<file path="src/rtl/pipe_tag_ctrl_pkg.sv">
`default_nettype none
// ============================================================================
// Module   : pipe_tag_ctrl_pkg
// Brief    : Shared stage-tag type, bubble constant and tag helpers.
// Revision : 1.0 - initial release
// ============================================================================
package pipe_tag_ctrl_pkg;

  localparam int REG_AW = 5;

  typedef struct packed {
    logic              valid;
    logic [REG_AW-1:0] rd;
    logic              regwrite;
    logic              load;
  } stageTag_t;

  localparam stageTag_t BUBBLE = '0;

  // Writes to r0 are architecturally discarded, so they never count as writes.
  function automatic logic tagWritesReg(input stageTag_t t);
    return t.valid & t.regwrite & (t.rd != '0);
  endfunction

endpackage
`default_nettype wire

</file>
<file path="src/rtl/pipe_tag_stage.sv">
`default_nettype none
// ============================================================================
// Module   : pipe_tag_stage
// Brief    : One stage-tag register with bubble / load / hold control.
// Revision : 1.0 - initial release
// ============================================================================
module pipe_tag_stage
  import pipe_tag_ctrl_pkg::*;
(
  input  logic      clk,
  input  logic      rst_n,
  input  logic      i_load,
  input  logic      i_bubble,
  input  stageTag_t i_tag,
  output stageTag_t o_tag
);

  stageTag_t r_tag;

  // Bubble wins over load; neither asserted means the stage holds.
  always_ff @(posedge clk or negedge rst_n) begin
    if (!rst_n) begin
      r_tag <= BUBBLE;
    end else if (i_bubble) begin
      r_tag <= BUBBLE;
    end else if (i_load) begin
      r_tag <= i_tag;
    end
  end

  assign o_tag = r_tag;

endmodule
`default_nettype wire

</file>
<file path="src/rtl/pipe_tag_ctrl.sv">
`default_nettype none
// ============================================================================
// Module   : pipe_tag_ctrl
// Brief    : D/X/M/W stage-tag pipeline with stall bubbles and flush squash.
//            Optional statistics counters enabled by `define PIPE_STATS_EN.
// Revision : 1.0 - initial release
// ============================================================================
module pipe_tag_ctrl
  import pipe_tag_ctrl_pkg::stageTag_t;
  import pipe_tag_ctrl_pkg::BUBBLE;
  import pipe_tag_ctrl_pkg::tagWritesReg;
#(
  parameter int REG_AW = pipe_tag_ctrl_pkg::REG_AW
`ifdef PIPE_STATS_EN
  ,
  parameter int CNT_W  = 32
`endif
) (
  input  logic              clk,
  input  logic              rst_n,
  input  logic              f_valid,
  input  logic [REG_AW-1:0] f_rd,
  input  logic              f_regwrite,
  input  logic              f_load,
  input  logic              stall_in,
  input  logic              flush_in,
  output logic              pc_en,
  output logic              fd_en,
  output logic [REG_AW-1:0] writeadd_x,
  output logic [REG_AW-1:0] writeadd_m,
  output logic [REG_AW-1:0] writeadd_w,
  output logic              regwrite_x,
  output logic              regwrite_m,
  output logic              regwrite_w,
  output logic              load_x,
  output logic              load_m,
  output logic              valid_d,
  output logic              valid_x,
  output logic              valid_m,
  output logic              valid_w,
  output logic              retire
`ifdef PIPE_STATS_EN
  ,
  output logic [CNT_W-1:0]  stall_cnt,
  output logic [CNT_W-1:0]  flush_cnt,
  output logic [CNT_W-1:0]  retire_cnt
`endif
);

  localparam int c_STAGE_D = 0;
  localparam int c_STAGE_X = 1;
  localparam int c_STAGE_M = 2;
  localparam int c_STAGE_W = 3;

  stageTag_t  w_fetchTag;
  stageTag_t  w_stageIn  [4];
  stageTag_t  w_stageOut [4];
  logic [3:0] w_stageLoad;
  logic [3:0] w_stageBubble;
  logic       w_advance;

  // Flush overrides stall: the stalled instruction is on the wrong path.
  assign w_advance = ~stall_in | flush_in;
  assign pc_en     = w_advance;
  assign fd_en     = w_advance;

  always_comb begin
    w_fetchTag = BUBBLE;
    if (f_valid) begin
      w_fetchTag = '{valid: 1'b1, rd: f_rd, regwrite: f_regwrite, load: f_load};
    end
  end

  always_comb begin
    w_stageIn[c_STAGE_D]     = w_fetchTag;
    w_stageIn[c_STAGE_X]     = w_stageOut[c_STAGE_D];
    w_stageIn[c_STAGE_M]     = w_stageOut[c_STAGE_X];
    w_stageIn[c_STAGE_W]     = w_stageOut[c_STAGE_M];
    w_stageLoad              = 4'b1111;
    w_stageLoad[c_STAGE_D]   = w_advance;
    w_stageBubble            = 4'b0000;
    w_stageBubble[c_STAGE_D] = flush_in;
    w_stageBubble[c_STAGE_X] = stall_in | flush_in;
  end

  generate
    for (genvar gi = 0; gi < 4; gi++) begin : g_stage
      pipe_tag_stage u_stage (
        .clk      (clk),
        .rst_n    (rst_n),
        .i_load   (w_stageLoad[gi]),
        .i_bubble (w_stageBubble[gi]),
        .i_tag    (w_stageIn[gi]),
        .o_tag    (w_stageOut[gi])
      );
    end
  endgenerate

  assign valid_d    = w_stageOut[c_STAGE_D].valid;
  assign valid_x    = w_stageOut[c_STAGE_X].valid;
  assign valid_m    = w_stageOut[c_STAGE_M].valid;
  assign valid_w    = w_stageOut[c_STAGE_W].valid;

  assign writeadd_x = valid_x ? w_stageOut[c_STAGE_X].rd : '0;
  assign writeadd_m = valid_m ? w_stageOut[c_STAGE_M].rd : '0;
  assign writeadd_w = valid_w ? w_stageOut[c_STAGE_W].rd : '0;

  assign regwrite_x = tagWritesReg(w_stageOut[c_STAGE_X]);
  assign regwrite_m = tagWritesReg(w_stageOut[c_STAGE_M]);
  assign regwrite_w = tagWritesReg(w_stageOut[c_STAGE_W]);

  assign load_x     = valid_x & w_stageOut[c_STAGE_X].load;
  assign load_m     = valid_m & w_stageOut[c_STAGE_M].load;

  assign retire     = valid_w;

`ifdef PIPE_STATS_EN
  logic [CNT_W-1:0] r_stallCnt;
  logic [CNT_W-1:0] r_flushCnt;
  logic [CNT_W-1:0] r_retireCnt;

  // Counters stick at all-ones rather than wrapping.
  always_ff @(posedge clk or negedge rst_n) begin
    if (!rst_n) begin
      r_stallCnt  <= '0;
      r_flushCnt  <= '0;
      r_retireCnt <= '0;
    end else begin
      if (stall_in && !flush_in && (r_stallCnt != '1)) begin
        r_stallCnt <= r_stallCnt + CNT_W'(1);
      end
      if (flush_in && (r_flushCnt != '1)) begin
        r_flushCnt <= r_flushCnt + CNT_W'(1);
      end
      if (retire && (r_retireCnt != '1)) begin
        r_retireCnt <= r_retireCnt + CNT_W'(1);
      end
    end
  end

  assign stall_cnt  = r_stallCnt;
  assign flush_cnt  = r_flushCnt;
  assign retire_cnt = r_retireCnt;
`endif

endmodule
`default_nettype wire

</file>
<file path="config.mk">
export PLATFORM = ihp-sg13g2
export DESIGN_NAME = pipe_tag_ctrl
export DESIGN_NICKNAME = d
export VERILOG_FILES = /design/src/rtl/pipe_tag_ctrl_pkg.sv /design/src/rtl/pipe_tag_stage.sv /design/src/rtl/pipe_tag_ctrl.sv
export SDC_FILE = /design/constraint.sdc
export NUM_CORES = 1
export LEC_CHECK = 0
export ABC_CLOCK_PERIOD_IN_PS = 800
export BUFFER_PORTS_ARGS = -buffer_cell sg13g2_buf_4
export CAP_MARGIN = 10
export CORE_UTILIZATION = 30
export CTS_CLUSTER_DIAMETER = 80
export DETAILED_ROUTE_END_ITERATION = 7
export SYNTH_ARGS = -nofsm -noshare
export SYNTH_HDL_FRONTEND = slang
export SYNTH_SLANG_ARGS = --single-unit
</file>
<file path="constraint.sdc">
create_clock -name clk -period 0.8 [get_ports clk]
set_clock_uncertainty 0.1 [all_clocks]
set_input_delay 0.08 -clock clk [delete_from_list [all_inputs] [get_ports clk]]
set_output_delay 0.08 -clock clk [all_outputs]
set_load 0.005 [all_outputs]
</file>
==> out/results.txt, run 1 <==
Status: finished, violations left
Failing checks: negative setup slack
Vias in the first global route: 921
Metal4 Wirelength: 36 µm
Metal3 routed WL: 1570 µm
Initial antenna violation count: 0
Num CTS Buffers: 9
Worst setup path class: reg -> out
Slew @ Worst Pin: 142 ps
Worst skew pair latency: 210 ps
Fillers: 415
CTS tree: built
Row cnt: 22
Final Cell Area: 3340 µm²
RR Startpoint: g_stage[0].u_stage.o_tag[7]
Synth-to-Final Area Change: 48.9%
Cell taking the most area after synthesis: dfrbpq_1
Hold Crit Depth: 3
H-tree depth: 3
Worst EP arrival: 720 ps
Deepest clock path buffer count: 2
Simple logic cell fraction of the synthesized area: 20.4%
Syn Area/Cell: 22.7 µm²
Placement Cell Area: 2720 µm²
Sink Count: 31
Largest family of logic cells by synthesized area: simple AND/OR/NAND/NOR gates
Compound-Gate Fraction of Synth Area: 4.45%
Detailed Routing Iterations Pass 1: 4
Post-DP HPWL: 2830 µm
Area occupied by multi-input gates: 593 µm²
Die area: 14800 µm²
Leak: 0.268 µW
Vias per cell: 4.93
Peak VDD IR: 3.96 mV
Final nets: 186
Fin. Hold Viols: 0
GRT overflow: 0
Dpl ws: 96.6 ps
Hold WS: 21.9 ps
First-pass GRT wire length: 6000 µm
Die width: 121 µm
Register Area: 1540 µm²
CP endpoint kind: output port
Syn nets: 111
Reg2Reg Capture Point: g_stage[0].u_stage.o_tag[7]
Worst setup SP type: flip-flop
Post-synth cell types: 11
Final Setup Violations: 22
R2r worst-path depth: 2
Mux contribution to synthesized area: 0%
Crit-path max FO: 3
Residual DRC: 0
Tapcells: 0
CORE AREA: 7150 µm²
RSZ-0062 raised after global routing: yes
Slew margin rel.: 94.3%
GRT Overall Usage: 3.79%
Hold_sp: flush_in
Largest net degree at the start of global routing: 9
Max-fanout violation count: 0
Root Driver: buf_4
Top-count cell post-synth: dfrbpq_1
Top FF cell, synth: dfrbpq_1
Synth Cell Area: 2240 µm²
Final Non-Filler Cells: 173
Synth top area share: 67.7%
# diodes: 0
DR vias: 853
Metal2 WL: 2240 µm
Mapped Cells: 99
Fmax: 1120 MHz
Tmin final: 896 ps
CTS clk-pin slew, worst paths: 30 ps
GP Congestion: 0.525
Seq cells post-synth: 31
Synth warn: 1
Flop-to-flop setup slack: 230 ps
Slew Limit Fails: 0
Routed WL per cell: 22.2 µm
DR iter-0 viols: 46
Port Buf Inserts: 38
Pwr Density: 913 nW/µm²
Core Util, Final: 46.7%
Seq/Total Area, Yosys: 67.7%
Post-Place Cells: 142
Final ANT Viol Nets: 0
WHS Endpoint: g_stage[1].u_stage.o_tag[2]
Required time of the critical path: 620 ps
Post-synthesis xor/xnor area fraction: 0%
Ratio of cells with drive above 1 in the final layout: 43.4%
DRT Wirelength: 3850 µm
Max reg flops: 31
Setup WS post-layout: -95.7 ps
Die span in y: 121 µm
Top post-synthesis cells by area: dfrbpq_1, and2_1, buf_16
Post-synth top cells: dfrbpq_1, and2_1, a21oi_1, nand2_1, nand3b_1
Max_cap viols: 0
HP Class: in -> reg
Starting Density: 31.4%
Period utilization: 112%
I/O pin count: 39
==> report_power, final <==
| group | internal, µW | total (µW) | switching, µW |
|---|---|---|---|
| clock | 413 | 732 | 319 |
| sequential | 2140 | 2150 | 13.0 |
| combinational | 104 | 165 | 61.1 |
| total | 2660 | 3050 | 393 |
==> timing repair <==
| item | 4_1_cts | 5_1_grt |
|---|---|---|
| pin swaps | 5 | 6 |
| hold endpoints to repair | 12 | 0 |
| hold buffers | 9 | 0 |
| gates resized for setup | 14 | 23 |
| endpoints found under the setup margin | 21 | 24 |
| setup buffers | 6 | 6 |
==> kinds of logic after synthesis <==
group	count (synthesis)
AO/OA/AOI/OAI	11
buffers and inverters	8
AND/OR/NAND/NOR	49
flip-flops	31
==> per-layer routing <==
layer   part of all wire [%]  vias to the layer above  track usage, %
Metal5                     0                        -               0
Metal2                    58                      348            9.98
Metal4                  0.94                        0               0
Metal3                    41                        8            5.70
Metal1                     -                      497               -
==> stage by stage <==
stage               TNS, ps  total power [µW]
CTS                    -714              3060
global placement          0              2280
global route          -2140              3150
floorplan                 0              2230
detailed placement        0              2280
finish                 -983              3050
==> placed cells by master (no fill, tap or decap), types with 3 or more instances in the layout <==
cell type,count
and2_1,23
buf_8,16
buf_2,6
buf_1,10
dlygate4sd3_1,9
nand3b_1,7
dfrbpq_2,10
nand2_1,11
buf_4,37
inv_1,4
dfrbpq_1,21
nor4_2,3
a21oi_1,11
==> worst max-delay path by stage <==
| stage | cells past startpoint | to | slack (ps) | start |
|---|---|---|---|---|
| floorplan | 2 | regwrite_m | 220 | g_stage[2].u_stage.o_tag[4] |
| global placement | 3 | regwrite_x | 100 | g_stage[1].u_stage.o_tag[4] |
| detailed placement | 3 | writeadd_m[3] | 100 | g_stage[2].u_stage.o_tag[7] |
| CTS | 3 | regwrite_m | -100 | g_stage[2].u_stage.o_tag[4] |
| global route | 3 | regwrite_w | -140 | g_stage[3].u_stage.o_tag[6] |
| finish | 3 | regwrite_m | -100 | g_stage[2].u_stage.o_tag[4] |
==> worst max-delay path, stage by stage (launching register included) <==
cell and delay, ps:
dfrbpq_2 190, nor4_2 140, a21oi_1 90, buf_4 90
==> area by class of cell <==
class	count	share of cell area (%)
clock buffers	9	3.91
clock inverters	1	0.163
inverters	3	0.489
multi-input cells	60	17.8
flip-flops and latches	31	46.0
repair buffers	69	31.7
Note: power is estimated with default switching activity, not from simulation.
==> run 2, diff against run 1 <==
--- a/config.mk
+++ b/config.mk
@@ -5,12 +5,13 @@
 export SDC_FILE = /design/constraint.sdc
 export NUM_CORES = 1
 export LEC_CHECK = 0
-export ABC_CLOCK_PERIOD_IN_PS = 800
 export BUFFER_PORTS_ARGS = -buffer_cell sg13g2_buf_4
 export CAP_MARGIN = 10
+export CORE_MARGIN = 17
 export CORE_UTILIZATION = 30
 export CTS_CLUSTER_DIAMETER = 80
 export DETAILED_ROUTE_END_ITERATION = 7
+export SKIP_LAST_GASP = 1
 export SYNTH_ARGS = -nofsm -noshare
 export SYNTH_HDL_FRONTEND = slang
 export SYNTH_SLANG_ARGS = --single-unit
==> out/results.txt, run 2 (synthesized netlist as in run 1, its figures left out) <==
Status: finished, violations left
Failing checks: negative setup slack
Post-DP HPWL: 2910 µm
CP endpoint kind: output port
Reg2Reg Capture Point: g_stage[2].u_stage.o_tag[7]
Slew Limit Fails: 0
Slew @ Worst Pin: 140 ps
Die area: 14500 µm²
GP Congestion: 0.528
Synth-to-Final Area Change: 49.1%
Slew margin rel.: 94.4%
Total negative setup slack: -1150 ps
Leak: 0.269 µW
Ratio of cells with drive above 1 in the final layout: 45.1%
I/O pin count: 39
Worst setup path class: reg -> out
CP endpoint: regwrite_w
DRT Wirelength: 3840 µm
Core Util, Final: 46.8%
Max reg flops: 31
Routed WL per cell: 22.0 µm
Deepest clock path buffer count: 2
Most frequent cells in the layout: buf_4, and2_1, dfrbpq_1, buf_8
GRT overflow: 0
DR iter-0 viols: 70
RR Startpoint: g_stage[1].u_stage.o_tag[7]
Most common cell after layout, fill and taps aside: buf_4
Row cnt: 22
Final nets: 188
Num CTS Buffers: 9
HP Class: in -> reg
Vias per cell: 4.94
Flop-to-flop setup slack: 240 ps
Sink Count: 31
Tapcells: 0
First-pass GRT wire length: 6210 µm
Crit path buf inv count: 1
Final ANT Viol Nets: 0
CP cell instances: nor4_2, a21oi_2, buf_4
Final Setup Violations: 20
Crit-path max FO: 2
Critical path's largest stage delay: 190 ps
WP depth: 3
Starting Density: 31.4%
Dpl ws: 45.4 ps
Initial antenna violation count: 0
Worst skew pair latency: 220 ps
Fin. Hold Viols: 0
# diodes: 0
Area occupied by multi-input gates: 606 µm²
Largest net degree at the start of global routing: 9
Fillers: 408
Kind of cell adding the most delay to the critical path: flip-flops
Worst EP arrival: 740 ps
Detailed Routing Iterations Pass 1: 4
CTS clk-pin slew, worst paths: 40 ps
Max-fanout violation count: 0
Root Driver: buf_4
RSZ-0062 raised after global routing: yes
Port Buf Inserts: 38
H-tree depth: 3
CP startpoint: g_stage[3].u_stage.o_tag[6]
Register Area: 1540 µm²
Die width: 120 µm
Period utilization: 116%
Tmin final: 925 ps
Total power: 3060 µW
CORE AREA: 7150 µm²
CTS tree: built
Residual DRC: 0
GRT Overall Usage: 4.17%
Die span in y: 120 µm
Required time of the critical path: 620 ps
R2r worst-path depth: 2
Worst setup SP type: flip-flop
Setup WS post-layout: -125 ps
Vias in the first global route: 962
Max_cap viols: 0
Fmax: 1080 MHz
DR vias: 865
Crit-path slowest cell: dfrbpq_2
Peak VDD IR: 4.04 mV
Pwr Density: 914 nW/µm²
Hold WS: 7.12 ps
run 2: cell count changes in the layout (fill, tap and decap cells not counted), sizes merged:
cell	previous run	this run
dlygate4sd3	9	11
run 2: worst register-to-register path, delay by kind of cell, from the launching register on:
family	cells	stage delay, ps
flops	1	210
buf+inv	2	140
run 2: per-stage QoR:
step	std cells	cell area, µm²
2_1_floorplan	99	2240
3_3_place_gp	141	2720
3_5_place_dp	141	2720
4_1_cts	169	3160
5_1_grt	175	3340
6_report	175	3340
run 2: how the worst min path moves through the flow:
stage	startpoint	endpoint	slack (ps)	cells past startpoint
floorplan	rst_n	g_stage[0].u_stage.o_tag[0]	80	0
global placement	g_stage[1].u_stage.o_tag[1]	g_stage[2].u_stage.o_tag[1]	100	0
detailed placement	g_stage[1].u_stage.o_tag[1]	g_stage[2].u_stage.o_tag[1]	100	0
CTS	flush_in	g_stage[1].u_stage.o_tag[2]	0.3	3
global route	flush_in	g_stage[1].u_stage.o_tag[3]	0.9	3
finish	flush_in	g_stage[1].u_stage.o_tag[2]	7	3
run 2: routing by layer:
layer	GRT usage, %	up-vias	share of wire, %	wire length (µm)
Metal3	5.98	4	41	1560
Metal4	0	0	0.39	15
Metal5	0	-	0	0
Metal2	11.3	361	59	2270
Metal1	-	500	-	-
run 2: layout make-up:
cell class | instances | area share (%)
repair buffers | 71 | 31.3
flip-flops and latches | 31 | 46.0
clock inverters | 1 | 0.163
inverters | 3 | 0.488
clock buffers | 9 | 3.91
multi-input cells | 60 | 18.1
run 2: where the power goes:
| part | total (µW) | internal (µW) | switching, µW |
|---|---|---|---|
| Sequential | 2150 | 2140 | 12.8 |
| Combinational | 164 | 103 | 60.8 |
| Clock | 741 | 413 | 327 |
| Total | 3060 | 2650 | 401 |
run 2: repair_timing:
item	4_1_cts	5_1_grt
setup buffers	7	6
resized for setup	13	23
hold endpoints to repair	11	0
hold buffers	11	0
endpoints found under the setup margin	21	24
pin swaps	7	5
==> run 3, diff against run 2 <==
--- a/config.mk
+++ b/config.mk
@@ -7,10 +7,13 @@
 export LEC_CHECK = 0
 export BUFFER_PORTS_ARGS = -buffer_cell sg13g2_buf_4
 export CAP_MARGIN = 10
+export CELL_PAD_IN_SITES_DETAIL_PLACEMENT = 0
+export CELL_PAD_IN_SITES_GLOBAL_PLACEMENT = 1
 export CORE_MARGIN = 17
 export CORE_UTILIZATION = 30
 export CTS_CLUSTER_DIAMETER = 80
 export DETAILED_ROUTE_END_ITERATION = 7
+export PLACE_DENSITY_LB_ADDON = 0.1
 export SKIP_LAST_GASP = 1
 export SYNTH_ARGS = -nofsm -noshare
 export SYNTH_HDL_FRONTEND = slang
==> out/results.txt, run 3 (synthesized netlist as in run 1, its figures left out) <==
Tapcells: 0
Kind of cell adding the most delay to the critical path: flip-flops
CP cell instances: nor4_2, a21oi_1, buf_4
GP Congestion: 0.485
Worst setup SP type: flip-flop
Hold Crit Depth: 3
Final Non-Filler Cells: 172
RR Startpoint: g_stage[2].u_stage.o_tag[7]
Routed WL per cell: 22.4 µm
Slew @ Worst Pin: 148 ps
Vias in the first global route: 990
Die area: 14500 µm²
Period utilization: 117%
Detailed Routing Iterations Pass 1: 4
WP depth: 3
Status: finished, violations left
Fillers: 432
Critical path's largest stage delay: 190 ps
Final nets: 185
Tmin final: 933 ps
Failing checks: negative setup slack
Metal3 routed WL: 1520 µm
Row cnt: 22
Final ANT Viol Nets: 0
Fin. Hold Viols: 0
Required time of the critical path: 620 ps
Post-Place Cells: 142
Crit-path max FO: 2
Synth-to-Final Area Change: 45.4%
Num CTS Buffers: 9
First-pass GRT wire length: 6230 µm
Vias per cell: 5.10
DR vias: 878
# diodes: 0
Root Driver: buf_4
Starting Density: 31.4%
DR iter-0 viols: 39
Peak VDD IR: 8.25 mV
Die span in y: 120 µm
Sink Count: 31
Crit-path slowest cell: dfrbpq_2
Ratio of cells with drive above 1 in the final layout: 43.6%
CTS tree: built
Most frequent cells in the layout: buf_4, and2_1, dfrbpq_1, nand2_1
I/O pin count: 39
Final Setup Violations: 18
Max-fanout violation count: 0
CP endpoint: regwrite_x
RSZ-0062 raised after global routing: yes
Worst setup path class: reg -> out
Most common cell after layout, fill and taps aside: buf_4
CP endpoint kind: output port
Reg2Reg Capture Point: g_stage[3].u_stage.o_tag[7]
CTS clk-pin slew, worst paths: 40 ps
Slew margin rel.: 94.1%
HP Class: in -> reg
Port Buf Inserts: 38
Max_cap viols: 0
GRT Overall Usage: 4.04%
Die width: 120 µm
Worst EP arrival: 750 ps
Setup WS post-layout: -133 ps
Worst skew pair latency: 210 ps
Final Cell Area: 3260 µm²
Pwr Density: 936 nW/µm²
Metal4 Wirelength: 43 µm
Slew Limit Fails: 0
Max reg flops: 31
GRT overflow: 0
Placement Cell Area: 2720 µm²
Metal2 WL: 2290 µm
Post-DP HPWL: 2830 µm
R2r worst-path depth: 2
H-tree depth: 3
Leak: 0.268 µW
Fmax: 1070 MHz
Flop-to-flop setup slack: 230 ps
DRT Wirelength: 3850 µm
CORE AREA: 7150 µm²
Crit path buf inv count: 1
Residual DRC: 0
CP startpoint: g_stage[1].u_stage.o_tag[3]
Deepest clock path buffer count: 2
Initial antenna violation count: 0
Largest net degree at the start of global routing: 9
[run 3: changes by cell type in the layout (fill, tap and decap cells not counted)]
cell           change
dfrbpq_1           +1
a21oi_1            +1
and2_2             -1
dfrbpq_2           -1
a21oi_2            -1
buf_8              -3
dlygate4sd3_1      -2
buf_4              +2
and2_1             +1
[run 3: worst min-delay path by stage]
stage,start,to,slack (ps)
2_1_floorplan,rst_n,g_stage[0].u_stage.o_tag[0],80
6_report,stall_in,g_stage[0].u_stage.o_tag[3],20
3_3_place_gp,g_stage[1].u_stage.o_tag[1],g_stage[2].u_stage.o_tag[1],100
3_5_place_dp,g_stage[2].u_stage.o_tag[1],g_stage[3].u_stage.o_tag[1],100
4_1_cts,flush_in,g_stage[1].u_stage.o_tag[5],10
5_1_grt,flush_in,g_stage[1].u_stage.o_tag[4],20
[run 3: repair_timing]
| item | 4_1_cts | 5_1_grt |
|---|---|---|
| endpoints found under the setup margin | 22 | 22 |
| pin swaps | 7 | 7 |
| hold endpoints to repair | 12 | 0 |
| gates cloned | 0 | 0 |
| resized for setup | 15 | 19 |
| setup buffers | 8 | 3 |
| hold buffers | 9 | 0 |
[run 3: metrics by stage]
stage	utilization, %	hold slack, ps	total power, µW	setup TNS, ps	worst slack [ps]
after floorplan	-	77.0	2230	0	219
after global placement	38.1	95.4	2280	0	40.7
after detailed placement	38.1	97.3	2280	0	49.7
after CTS	43.8	12.0	3080	-1130	-131
after global routing	45.6	15.9	3160	-1970	-184
final	45.6	16.4	3050	-944	-133
[run 3: report_power, final]
part,switching (µW),total [µW],internal (µW)
sequential,12.8,2150,2140
combinational,59.4,155,96.0
clock,333,746,413
[run 3: cell type report]
| class | instances | area [µm²] | share of cell area, % |
|---|---|---|---|
| clock buffers | 9 | 131 | 4.01 |
| repair buffers | 68 | 973 | 29.8 |
| clock inverters | 1 | 5.44 | 0.167 |
| multi-input cells | 60 | 599 | 18.4 |
| inverters | 3 | 16.3 | 0.501 |
| flip-flops and latches | 31 | 1540 | 47.1 |
[run 3: tightest hold or removal path, cell delays in order]
cell	delay, ps
buf_4	80
nand3b_1	70
a21oi_1	50
[run 3: layer usage]
metal	global-route usage (%)	part of all wire (%)	vias to the layer above
Metal1	-	-	494
Metal5	0	0	-
Metal3	5.71	39	6
Metal4	0	1.1	0
Metal2	11.1	59	378
